`config.mk`:
```
export PLATFORM = asap7
export DESIGN_NAME = imem_loader
export DESIGN_NICKNAME = d
export VERILOG_FILES = /design/src/rtl/imem_loader.sv
export SDC_FILE = /design/constraint.sdc
export NUM_CORES = 1
export LEC_CHECK = 0
export BUFFER_PORTS_ARGS = -buffer_cell BUFx4_ASAP7_75t_R
export CELL_PAD_IN_SITES_DETAIL_PLACEMENT = 0
export CELL_PAD_IN_SITES_GLOBAL_PLACEMENT = 1
export CORE_ASPECT_RATIO = 0.75
export CORE_UTILIZATION = 35
export CORNER = TC
export CTS_CLUSTER_SIZE = 16
export DETAILED_ROUTE_END_ITERATION = 8
export PLACE_DENSITY = 0.67
export SYNTH_ARGS = -nofsm -noshare
export SYNTH_HDL_FRONTEND = slang
export SYNTH_SLANG_ARGS = --single-unit
```
`constraint.sdc`:
```
# times in ps, capacitances in fF
create_clock -name clk -period 460 [get_ports clk]
set_input_delay 46 -clock clk [delete_from_list [all_inputs] [get_ports clk]]
set_output_delay 46 -clock clk [all_outputs]
set_load 0.5 [all_outputs]
```
`src/rtl/imem_loader.sv`:
```
// Instruction-memory programmer: packs a little-endian byte stream into 32-bit words,
// writes them from address 0, then reads them back and compares XOR checksums.
module imem_loader #(
  parameter int ADDR_W = 8,
  parameter int DATA_W = 32
) (
  input  logic              clk,
  input  logic              rst,
  input  logic              start,
  input  logic [ADDR_W:0]   word_count,
  input  logic              in_valid,
  input  logic [7:0]        in_data,
  output logic              in_ready,
  output logic [ADDR_W-1:0] mem_addr,
  output logic [DATA_W-1:0] mem_data,
  output logic              mem_wren,
  input  logic [DATA_W-1:0] mem_q,
  output logic              busy,
  output logic              cpu_hold,
  output logic              done,
  output logic              error,
  output logic [ADDR_W:0]   words_written
);

  typedef enum logic [2:0] {
    S_IDLE, S_COLLECT, S_WRITE, S_VERIFY, S_CHECK, S_FINISH
  } state_t;

  localparam logic [ADDR_W:0] MAX_COUNT = {1'b1, {ADDR_W{1'b0}}};

  state_t              state_q;
  logic [ADDR_W:0]     cnt_q;
  logic [ADDR_W:0]     ww_q;
  logic [ADDR_W:0]     ww_d;
  logic [ADDR_W-1:0]   addr_q;
  logic [ADDR_W-1:0]   last_addr_d;
  logic [DATA_W-1:0]   word_q;
  logic [DATA_W-1:0]   word_d;
  logic [DATA_W-1:0]   wdata_q;
  logic [DATA_W-1:0]   wr_xor_q;
  logic [DATA_W-1:0]   rd_xor_q;
  logic [1:0]          byte_idx_q;
  logic                in_ready_q;
  logic                wren_q;
  logic                busy_q;
  logic                done_q;
  logic                error_q;
  logic                count_ok_d;

  always_comb begin
    ww_d        = ww_q + (ADDR_W+1)'(1);
    last_addr_d = ADDR_W'(cnt_q - (ADDR_W+1)'(1));
    count_ok_d  = (word_count != '0) && (word_count <= MAX_COUNT);
    word_d      = word_q;
    word_d[{byte_idx_q, 3'b000} +: 8] = in_data;
  end

  always_ff @(posedge clk) begin
    if (!rst) begin
      state_q    <= S_IDLE;
      addr_q     <= '0;
      wdata_q    <= '0;
      wren_q     <= 1'b0;
      in_ready_q <= 1'b0;
      busy_q     <= 1'b0;
      done_q     <= 1'b0;
      error_q    <= 1'b0;
      ww_q       <= '0;
      byte_idx_q <= '0;
    end else begin
      wren_q <= 1'b0;
      done_q <= 1'b0;
      case (state_q)
        S_IDLE: begin
          if (start) begin
            busy_q   <= 1'b1;
            ww_q     <= '0;
            wr_xor_q <= '0;
            rd_xor_q <= '0;
            if (count_ok_d) begin
              cnt_q      <= word_count;
              addr_q     <= '0;
              byte_idx_q <= '0;
              error_q    <= 1'b0;
              in_ready_q <= 1'b1;
              state_q    <= S_COLLECT;
            end else begin
              // Unusable count: report through FINISH without touching memory.
              error_q <= 1'b1;
              done_q  <= 1'b1;
              state_q <= S_FINISH;
            end
          end
        end
        S_COLLECT: begin
          if (in_valid && in_ready_q) begin
            word_q     <= word_d;
            byte_idx_q <= byte_idx_q + 2'd1;
            if (byte_idx_q == 2'd3) begin
              wdata_q    <= word_d;
              wren_q     <= 1'b1;
              in_ready_q <= 1'b0;
              state_q    <= S_WRITE;
            end
          end
        end
        S_WRITE: begin
          wr_xor_q <= wr_xor_q ^ wdata_q;
          ww_q     <= ww_d;
          if (ww_d == cnt_q) begin
            addr_q  <= '0;
            state_q <= S_VERIFY;
          end else begin
            addr_q     <= addr_q + ADDR_W'(1);
            in_ready_q <= 1'b1;
            state_q    <= S_COLLECT;
          end
        end
        S_VERIFY: begin
          // mem_q lags the address by one cycle, so address 0 has no data yet.
          if (addr_q != '0) rd_xor_q <= rd_xor_q ^ mem_q;
          if (addr_q == last_addr_d) begin
            state_q <= S_CHECK;
          end else begin
            addr_q <= addr_q + ADDR_W'(1);
          end
        end
        S_CHECK: begin
          rd_xor_q <= rd_xor_q ^ mem_q;
          done_q   <= 1'b1;
          state_q  <= S_FINISH;
        end
        S_FINISH: begin
          if (rd_xor_q != wr_xor_q) error_q <= 1'b1;
          busy_q  <= 1'b0;
          state_q <= S_IDLE;
        end
        default: state_q <= S_IDLE;
      endcase
    end
  end

  assign in_ready      = in_ready_q;
  assign mem_addr      = addr_q;
  assign mem_data      = wdata_q;
  assign mem_wren      = wren_q;
  assign busy          = busy_q;
  assign cpu_hold      = busy_q;
  assign done          = done_q;
  assign error         = error_q;
  assign words_written = ww_q;

endmodule

```
# After elaboration in Yosys (flattened, before gate mapping)
# Index checks and enable logic that the tools add are counted.
[totals] register_bits=164 inputBits=53 word_cells=103
[classes] addsub=5 magnitude_cmp=1 eq_ne=18 shift=2 muxes=38 bitwise_logic=2 n_reduce_logical=23
[ops] op="$pmux W32 S3" n=1
[ops] op="$mux W32" n=2
[ops] op="$pmux W32 S2" n=1
[ops] op="$xor A32 B32 Y32" n=2
[ops] op="$bwmux W32" n=1
[ops] op="$mux W8" n=4
[ops] op="$ne A32 B32 Y1" n=1
[ops] op="$shift A8 B7 Y32 const A" n=1
[ops] op="$shiftx A8 B7 Y32" n=1
[ops] op="$pmux W8 S3" n=1
[ops] op="$reduce_and A4 Y1" n=5
[ops] op="$ne A2 B2 Y1 const B" n=9
[ops] op="$pmux W9 S2" n=1
[ops] op="$mux W3" n=5
[ops] op="$pmux W3 S5" n=1
[ops] op="$reduce_and A3 Y1" n=4
[ops] op="$mux W1" n=11
[ops] op="$add A9 B1 Y9 const B" n=1
[ops] op="$eq A9 B9 Y1" n=1
[ops] op="$le A9 B9 Y1 const B" n=1
[ops] op="$mux W9" n=1
[ops] op="$reduce_bool A3 Y1" n=3
[ops] op="$reduce_bool A9 Y1" n=1
[ops] op="$add A8 B1 Y8 const B" n=1
[ops] op="other kinds (18)" n=29

# Longest topological paths before layout
# Gate-level depths: netlist (run 1).
[logic_depth] word_depth=5 ltp_mapped=9 ltp_nobuf=7

# Least setup slack after synthesis (run 1)
# No wires, ideal clock.
[synth_path] path_type="register to register" start="register ww_q[2] (netlist: words_written[2])" end="register addr_q[4] (netlist: mem_addr[4])" setup_time_ps=17.2 arrival_time_ps=323.8 t_required_ps=442.8 setup_slack_ps=119.0 stages_incl_launch_ff=9 path_cell_list="DFFHQNx1 -> OR4x1 -> BUFx6f -> OR4x1 -> XNOR2x1 -> NAND3x1 -> OA31x2 -> AND3x4 -> AO21x2"
[synth_between] elab_chain_cells=4
[synth_lines] item="start: declaration" line_no="33" rtl="logic [ADDR_W:0] ww_q;"
[synth_lines] item="start signal: assignment" line_no="109" rtl="ww_q <= ww_d;"
[synth_lines] item="$add A9 B1 Y9" line_no="51" rtl="ww_d = ww_q + (ADDR_W+1)'(1);"
[synth_lines] item="$eq A9 B9 Y1" line_no="110" rtl="if (ww_d == cnt_q) begin"
[synth_lines] item="$mux W8" line_no="110"
[synth_lines] item="$pmux W8 S3" line_no="73" rtl="case (state_q)"
[synth_lines] item="end signal: assignment" line_no="114" rtl="addr_q <= addr_q + ADDR_W'(1);"
[synth_lines] item="end signal: assignment" line_no="125" rtl="addr_q <= addr_q + ADDR_W'(1);"
[synth_lines] item="end: declaration" line_no="35" rtl="logic [ADDR_W-1:0] addr_q;"
# No other way between the ends.
# A chain may end at the register's enable or synchronous reset.

# Worst setup path after layout (run 1)
[layout_path] start="register state_q[1]" end="register wdata_q[13] (netlist: mem_data[13])"
[layout_between] elab_chain_cells=2
[layout_lines] item="start: declaration" line_no="31" rtl="state_t state_q;"
[layout_lines] item="start signal: assignment" line_no="60" rtl="state_q <= S_IDLE;"
[layout_lines] item="start signal: assignment" line_no="86" rtl="state_q <= S_COLLECT;"
[layout_lines] item="start signal: assignment" line_no="91" rtl="state_q <= S_FINISH;"
[layout_lines] item="$eq A3 B1 Y1" line_no="73"
[layout_lines] item="$reduce_and A3 Y1 (no line)"
[layout_lines] item="end signal: assignment" line_no="100" rtl="wdata_q <= word_d;"
[layout_lines] item="end: declaration" line_no="39" rtl="logic [DATA_W-1:0] wdata_q;"
# No other way between the ends.

==> out/qor.txt, run 1 <==
root buffer cell: BUFx4
Routed Antenna Nets: 0
placed cell area: 125 µm²
first-pass GRT wire length: 4040 µm
Setup violations, final: 0
Worst EP required: 526 ps
GRT busiest layer: M2
Num Clock Sinks: 156
diode count: 0
Worst Hold Launch: word_count[6]
commonest cells in the synthesized netlist: 156 x DFFHQNx1, 93 x AND3x1, 79 x INVx1, 50 x AO21x1, 47 x BUFx2
Synth area leader: DFFHQNx1
flop2flop setup slack: 76 ps
Congestion Overflow GR: 0
Final Cycle Share: 0.834
number of remaining DRC errors: 0
crit path kind: flop to flop
Sequential Area: 45.5 µm²
adder-cell area share of the yosys netlist: 0
FF+latch count, synth: 156
P per Cell Area: 8660 nW/µm²
CTS clk-pin slew, worst paths: 17 ps
Max-slew headroom: 0.476
vias in the first global route: 7436
drt via density: 7.52
Netlist cell types: 38
area of the multi-input gates: 61.0 µm²
Top FF cell, synth: DFFHQNx1
CTS tree: built
H-tree depth: 4
IO Count: 108
Placer Congestion: 0.546
Worst R2R Start: state_q[1]$_SDFFE_PN0P_
Mapped Nets: 904
startpoint types: flop
Final Skew: 6.26 ps
Tot Pwr: 1.17 mW
core box area: 320 µm²
xor/xnor share of the synthesized area: 0.0663
# fillers: 1544
Row Count: 57
share of cells above drive strength 1: 0.332
GR Util M3: 0.131
Design Area, Final: 135 µm²
M4 usage in global routing: 0.0260
simple-gate area share of the yosys netlist: 0.232
PortBufs: 107
largest net degree at the start of global routing: 65
die area: 403 µm²
cts bufs inserted: 17
final setup TNS: 0 ps
CTS Buffer Depth: 2
run status: complete, no violations
pins over their slew limit: 0
Layout area overhead: 18.1%
Initial Util: 0.357
DRT Pass-1 Iters: 4
Static Leak: 124 nW
routed len/inst: 2.37 µm
Hold Path Cell Cnt: 3
top cell type's share of synthesized area: 0.399
Critical Path Fanout Max: 23
Routed Wire Length: 2630 µm
hold buffers post-CTS: 49
worst-skew pair later-pin latency: 87 ps
initial drt markers: 227
Final Hold Vio Count: 0
die outline width: 22.8 µm
Worst Setup End Kind: flop
Post-Syn Instances: 851
Worst-Margin Slew: 168 ps
FMAX: 2610 MHz
R2R depth: 6
Compound-Gate Fraction of Synth Area: 0.237
VDD IR max: 2870 µV
FF-to-FF End: mem_data[13]$_SDFFE_PN0P_
post-CTS sizing: 0
largest family of logic cells by synthesized area: compound AO/OA/AOI/OAI gates
Arr. time, crit path: 450 ps
via count: 8343
HP Class: input port to flop
most common cell in the synthesized netlist: DFFHQNx1
Die Span Y: 17.6 µm
mean post-synth cell area: 0.134 µm²
post-synthesis cell area: 114 µm²
postcts setup bufs: 0
Seq/Total Area, Yosys: 0.399
Tot GR Track Use: 0.0800
Synth area leaders: DFFHQNx1 40%, AND3x1 7.1%, XOR2x2 4.5%, OA21x2 3.8%, AO21x1 3.8%
asr flop ratio synth: 0
RSZ-0062 raised after global routing: false
yosys warns: 1
Final Critical Period: 384 ps
max-cap viol count: 0
global-route track usage on M2: 0.221
Layout Nets: 1035
hpwl dp: 1910 µm
hold path endpoint: cnt_q[6]$_DFFE_PP_
==> per-stage QoR <==
step / std cells / hold WS, ps / utilization / setup WS [ps]
final: 1109 / 5.95 / 0.421 / 76.2
after global routing: 1109 / 0.156 / 0.421 / 62.9
after CTS: 1108 / 2.80 / 0.421 / 80.5
after detailed placement: 1027 / 69.3 / 0.391 / 84.0
after global placement: 1027 / 69.0 / 0.391 / 87.8
after floorplan: 851 / 54.2 / - / 119
==> power by group <==
part	internal [mW]	leakage (nW)	switching (mW)
Combinational	0.144	81.5	0.101
Clock	0.211	7.97	0.179
Sequential	0.480	34.5	0.0522
==> flip-flops by register name (all words and copies together), names as in the netlist <==
signal	cells
busy	1
byte_idx_q	2
cnt_q	9
done	1
error	1
in_ready	1
mem_addr	8
mem_data	32
mem_wren	1
rd_xor_q	32
state_q	3
word_q	24
words_written	9
wr_xor_q	32
==> per-layer routing <==
metal / wire length, µm / part of all wire
M6: 0 / 0
M5: 67 / 0.025
M3: 1060 / 0.40
M2: 1330 / 0.50
M7: 0 / 0
M4: 171 / 0.065
==> cell families after synthesis <==
logic type / after synthesis
buf+inv: 132
simple gates: 282
xor+xnor: 47
flops: 156
compound gates: 234
==> cells in the final DEF (no fill, tap or decap), drive strengths merged, types with 28 or more instances in the layout <==
cell,instances
XOR2,32
AO21,58
BUF,186
AOI21,37
AND3,94
OA21,43
NOR2,44
AND5,28
OAI21,37
OR3,46
INV,88
DFFHQN,156
==> worst max path at each step <==
stage                                              from                   endpoint  slack [ps]
after global routing            state_q[1]$_SDFFE_PN0P_  mem_data[28]$_SDFFE_PN0P_          63
after global placement          state_q[2]$_SDFFE_PN0P_  mem_data[25]$_SDFFE_PN0P_          88
after CTS                       state_q[1]$_SDFFE_PN0P_  mem_data[25]$_SDFFE_PN0P_          81
final                           state_q[1]$_SDFFE_PN0P_  mem_data[13]$_SDFFE_PN0P_          76
after floorplan           words_written[2]$_SDFFE_PN0P_   mem_addr[4]$_SDFFE_PN0P_         119
after detailed placement        state_q[1]$_SDFFE_PN0P_  mem_data[25]$_SDFFE_PN0P_          84
==> critical path, stage by stage, from the launching register on <==
cell and delay [ps]:
DFFHQNx1 86, NAND2x1 32, OR2x2 37, OR3x1 34
OR3x1 88, BUFx6f 54, AOI211x1 19
==> final cells by class <==
type                            count  share of cell area
Multi-Input combinational cell    563               0.453
Sequential cell                   156               0.337
Timing Repair Buffer              165               0.115
Clock buffer                       21              0.0321
Inverter                           79              0.0256
Tap cell                          114              0.0247
Clock inverter                     11              0.0118
(Power assumes the default switching activity.)
==> run 2: changes to the inputs <==
Settings changed: PLACE_DENSITY 0.67 to 0.69.
Clock period 460 ps to 330 ps, I/O delays scaled along.
==> out/qor.txt, run 2 (synthesized netlist as in run 1, its figures left out) <==
Final Cycle Share: 0.993 (+0.159)
cts bufs inserted: 17 (unchanged)
P per Cell Area: 11800 nW/µm² (+36%)
Post-Layout Cell Count: 1197 (+7.9%)
H-tree depth: 4 (unchanged)
vias in the first global route: 7772 (+4.5%)
HP Class: input port to flop
crit path kind: flop to flop
FMAX: 3050 MHz (+17%)
Placer Congestion: 0.536 (-1.9%)
RSZ-0062 raised after global routing: true
commonest non-fill, non-tap cell in the layout: DFFHQNx1
wire length on M3: 1120 µm (+5.6%)
share of cells above drive strength 1: 0.386 (+0.0543)
Critical Path Fanout Max: 8 (-65%)
Routed Antenna Nets: 0 (unchanged)
Worst Setup End Kind: flop
number of remaining DRC errors: 0 (unchanged)
most frequent cells in the layout: 156 x DFFHQNx1, 108 x BUFx4, 104 x BUFx2
Congestion Overflow GR: 0 (unchanged)
die outline width: 22.8 µm (unchanged)
DRT Pass-1 Iters: 3 (-1)
worst-skew pair later-pin latency: 87 ps (about the same)
CTS clk-pin slew, worst paths: 16 ps (about the same)
Tot Pwr: 1.68 mW (+44%)
CTS tree: built
VDD IR max: 4080 µV (+42%)
M4 wire length: 226 µm (+32%)
core box area: 320 µm² (unchanged)
Routed Wire Length: 2780 µm (+5.6%)
Final Hold Vio Count: 0 (unchanged)
Die Span Y: 17.6 µm (unchanged)
Final Skew: 5.42 ps (-0.845 ps)
post-CTS sizing: 0 (unchanged)
largest net degree at the start of global routing: 65 (unchanged)
Row Count: 57 (unchanged)
Layout area overhead: 24.5%
Worst-Margin Slew: 137 ps (-30.9 ps)
Layout Nets: 1124 (+8.6%)
Worst EP required: 402 ps (-124 ps)
hpwl dp: 1980 µm (+3.9%)
Num Clock Sinks: 156 (unchanged)
Initial Util: 0.357 (unchanged)
pins over their slew limit: 0 (unchanged)
initial drt markers: 239 (+5.3%)
die area: 403 µm² (unchanged)
PortBufs: 107 (unchanged)
root buffer cell: BUFx4
Setup violations, final: 0 (unchanged)
via count: 8698 (+4.3%)
Post-Place Cells: 1062 (+3.4%)
IO Count: 108 (unchanged)
Static Leak: 134 nW (+8.3%)
routed len/inst: 2.32 µm (-2.2%)
diode count: 0 (unchanged)
max-cap viol count: 0 (unchanged)
first-pass GRT wire length: 4240 µm (+5.0%)
Final Critical Period: 328 ps (-56.0 ps)
drt via density: 7.27 (-3.4%)
Arr. time, crit path: 400 ps (-50 ps)
wl on M2: 1360 µm (+2.2%)
startpoint types: flop
Max-slew headroom: 0.572 (+0.0966)
CTS Buffer Depth: 2 (unchanged)
Tot GR Track Use: 0.0843 (+0.00431)
run status: complete, no violations
==> run 2: area by class of cell <==
| cell class | instances | area (µm²) |
|---|---|---|
| fill | 1593 | 178 |
| multi-input combinational | 563 | 61.0 |
| clock inverter | 9 | 1.06 |
| sequential | 156 | 45.5 |
| tap | 114 | 3.32 |
| timing repair buffer | 254 | 22.7 |
| clock buffer | 22 | 4.87 |
| inverter | 79 | 3.46 |
==> run 2: stage by stage <==
step / setup WS (ps) / util / hold slack [ps] / TNS [ps] / instance area [µm²]
after floorplan: -2.01 / - / 41.2 / -15.1 / 114
after global placement: 6.94 / 0.402 / 66.6 / 0 / 128
after detailed placement: 2.82 / 0.402 / 66.6 / 0 / 128
after CTS: 0.0880 / 0.443 / 2.91 / 0 / 142
after global routing: -9.21 / 0.444 / 0.121 / -67.2 / 142
final: 2.20 / 0.444 / 6.92 / 0 / 142
==> run 2: worst paths after layout <==
check	depth (start not counted)	slack [ps]	to	startpoint
setup / recovery	7	2	mem_addr[3]$_SDFFE_PN0P_	words_written[3]$_SDFFE_PN0P_
hold / removal	3	7	mem_data[29]$_SDFFE_PN0P_	in_data[5]
setup reg to reg	7	2	mem_addr[3]$_SDFFE_PN0P_	words_written[3]$_SDFFE_PN0P_
hold reg to reg	1	68	mem_data[2]$_SDFFE_PN0P_	mem_data[2]$_SDFFE_PN0P_
==> run 2: critical path: stages (launching register included) <==
cell and delay, ps:
DFFHQNx1 54, OR4x1 56, OR5x1 53, XNOR2x1 29, NAND3x1 17, OA31x2 42
AND3x4 37, AO21x2 22
==> run 2: repair_timing <==
action / CTS / global route
setup endpoints to repair: 0 / 8
setup buffers: 0 / 1
hold buffers: 99 / 4
endpoints found under the hold margin: 81 / 4
==> run 2: per-layer routing <==
metal,global-route usage,share of wire,up-vias
M1,-,-,3455
M2,0.234,0.49,4733
M3,0.135,0.40,420
M4,0.0274,0.081,90
M5,0.0179,0.025,0
M6,0,0,0
M7,0,0,-
==> run 2: report_power, final <==
group	leakage (nW)	total [mW]	internal [mW]	switching, mW
Combinational	91.4	0.379	0.223	0.156
Sequential	34.5	0.735	0.670	0.0652
Clock	8.40	0.561	0.326	0.236
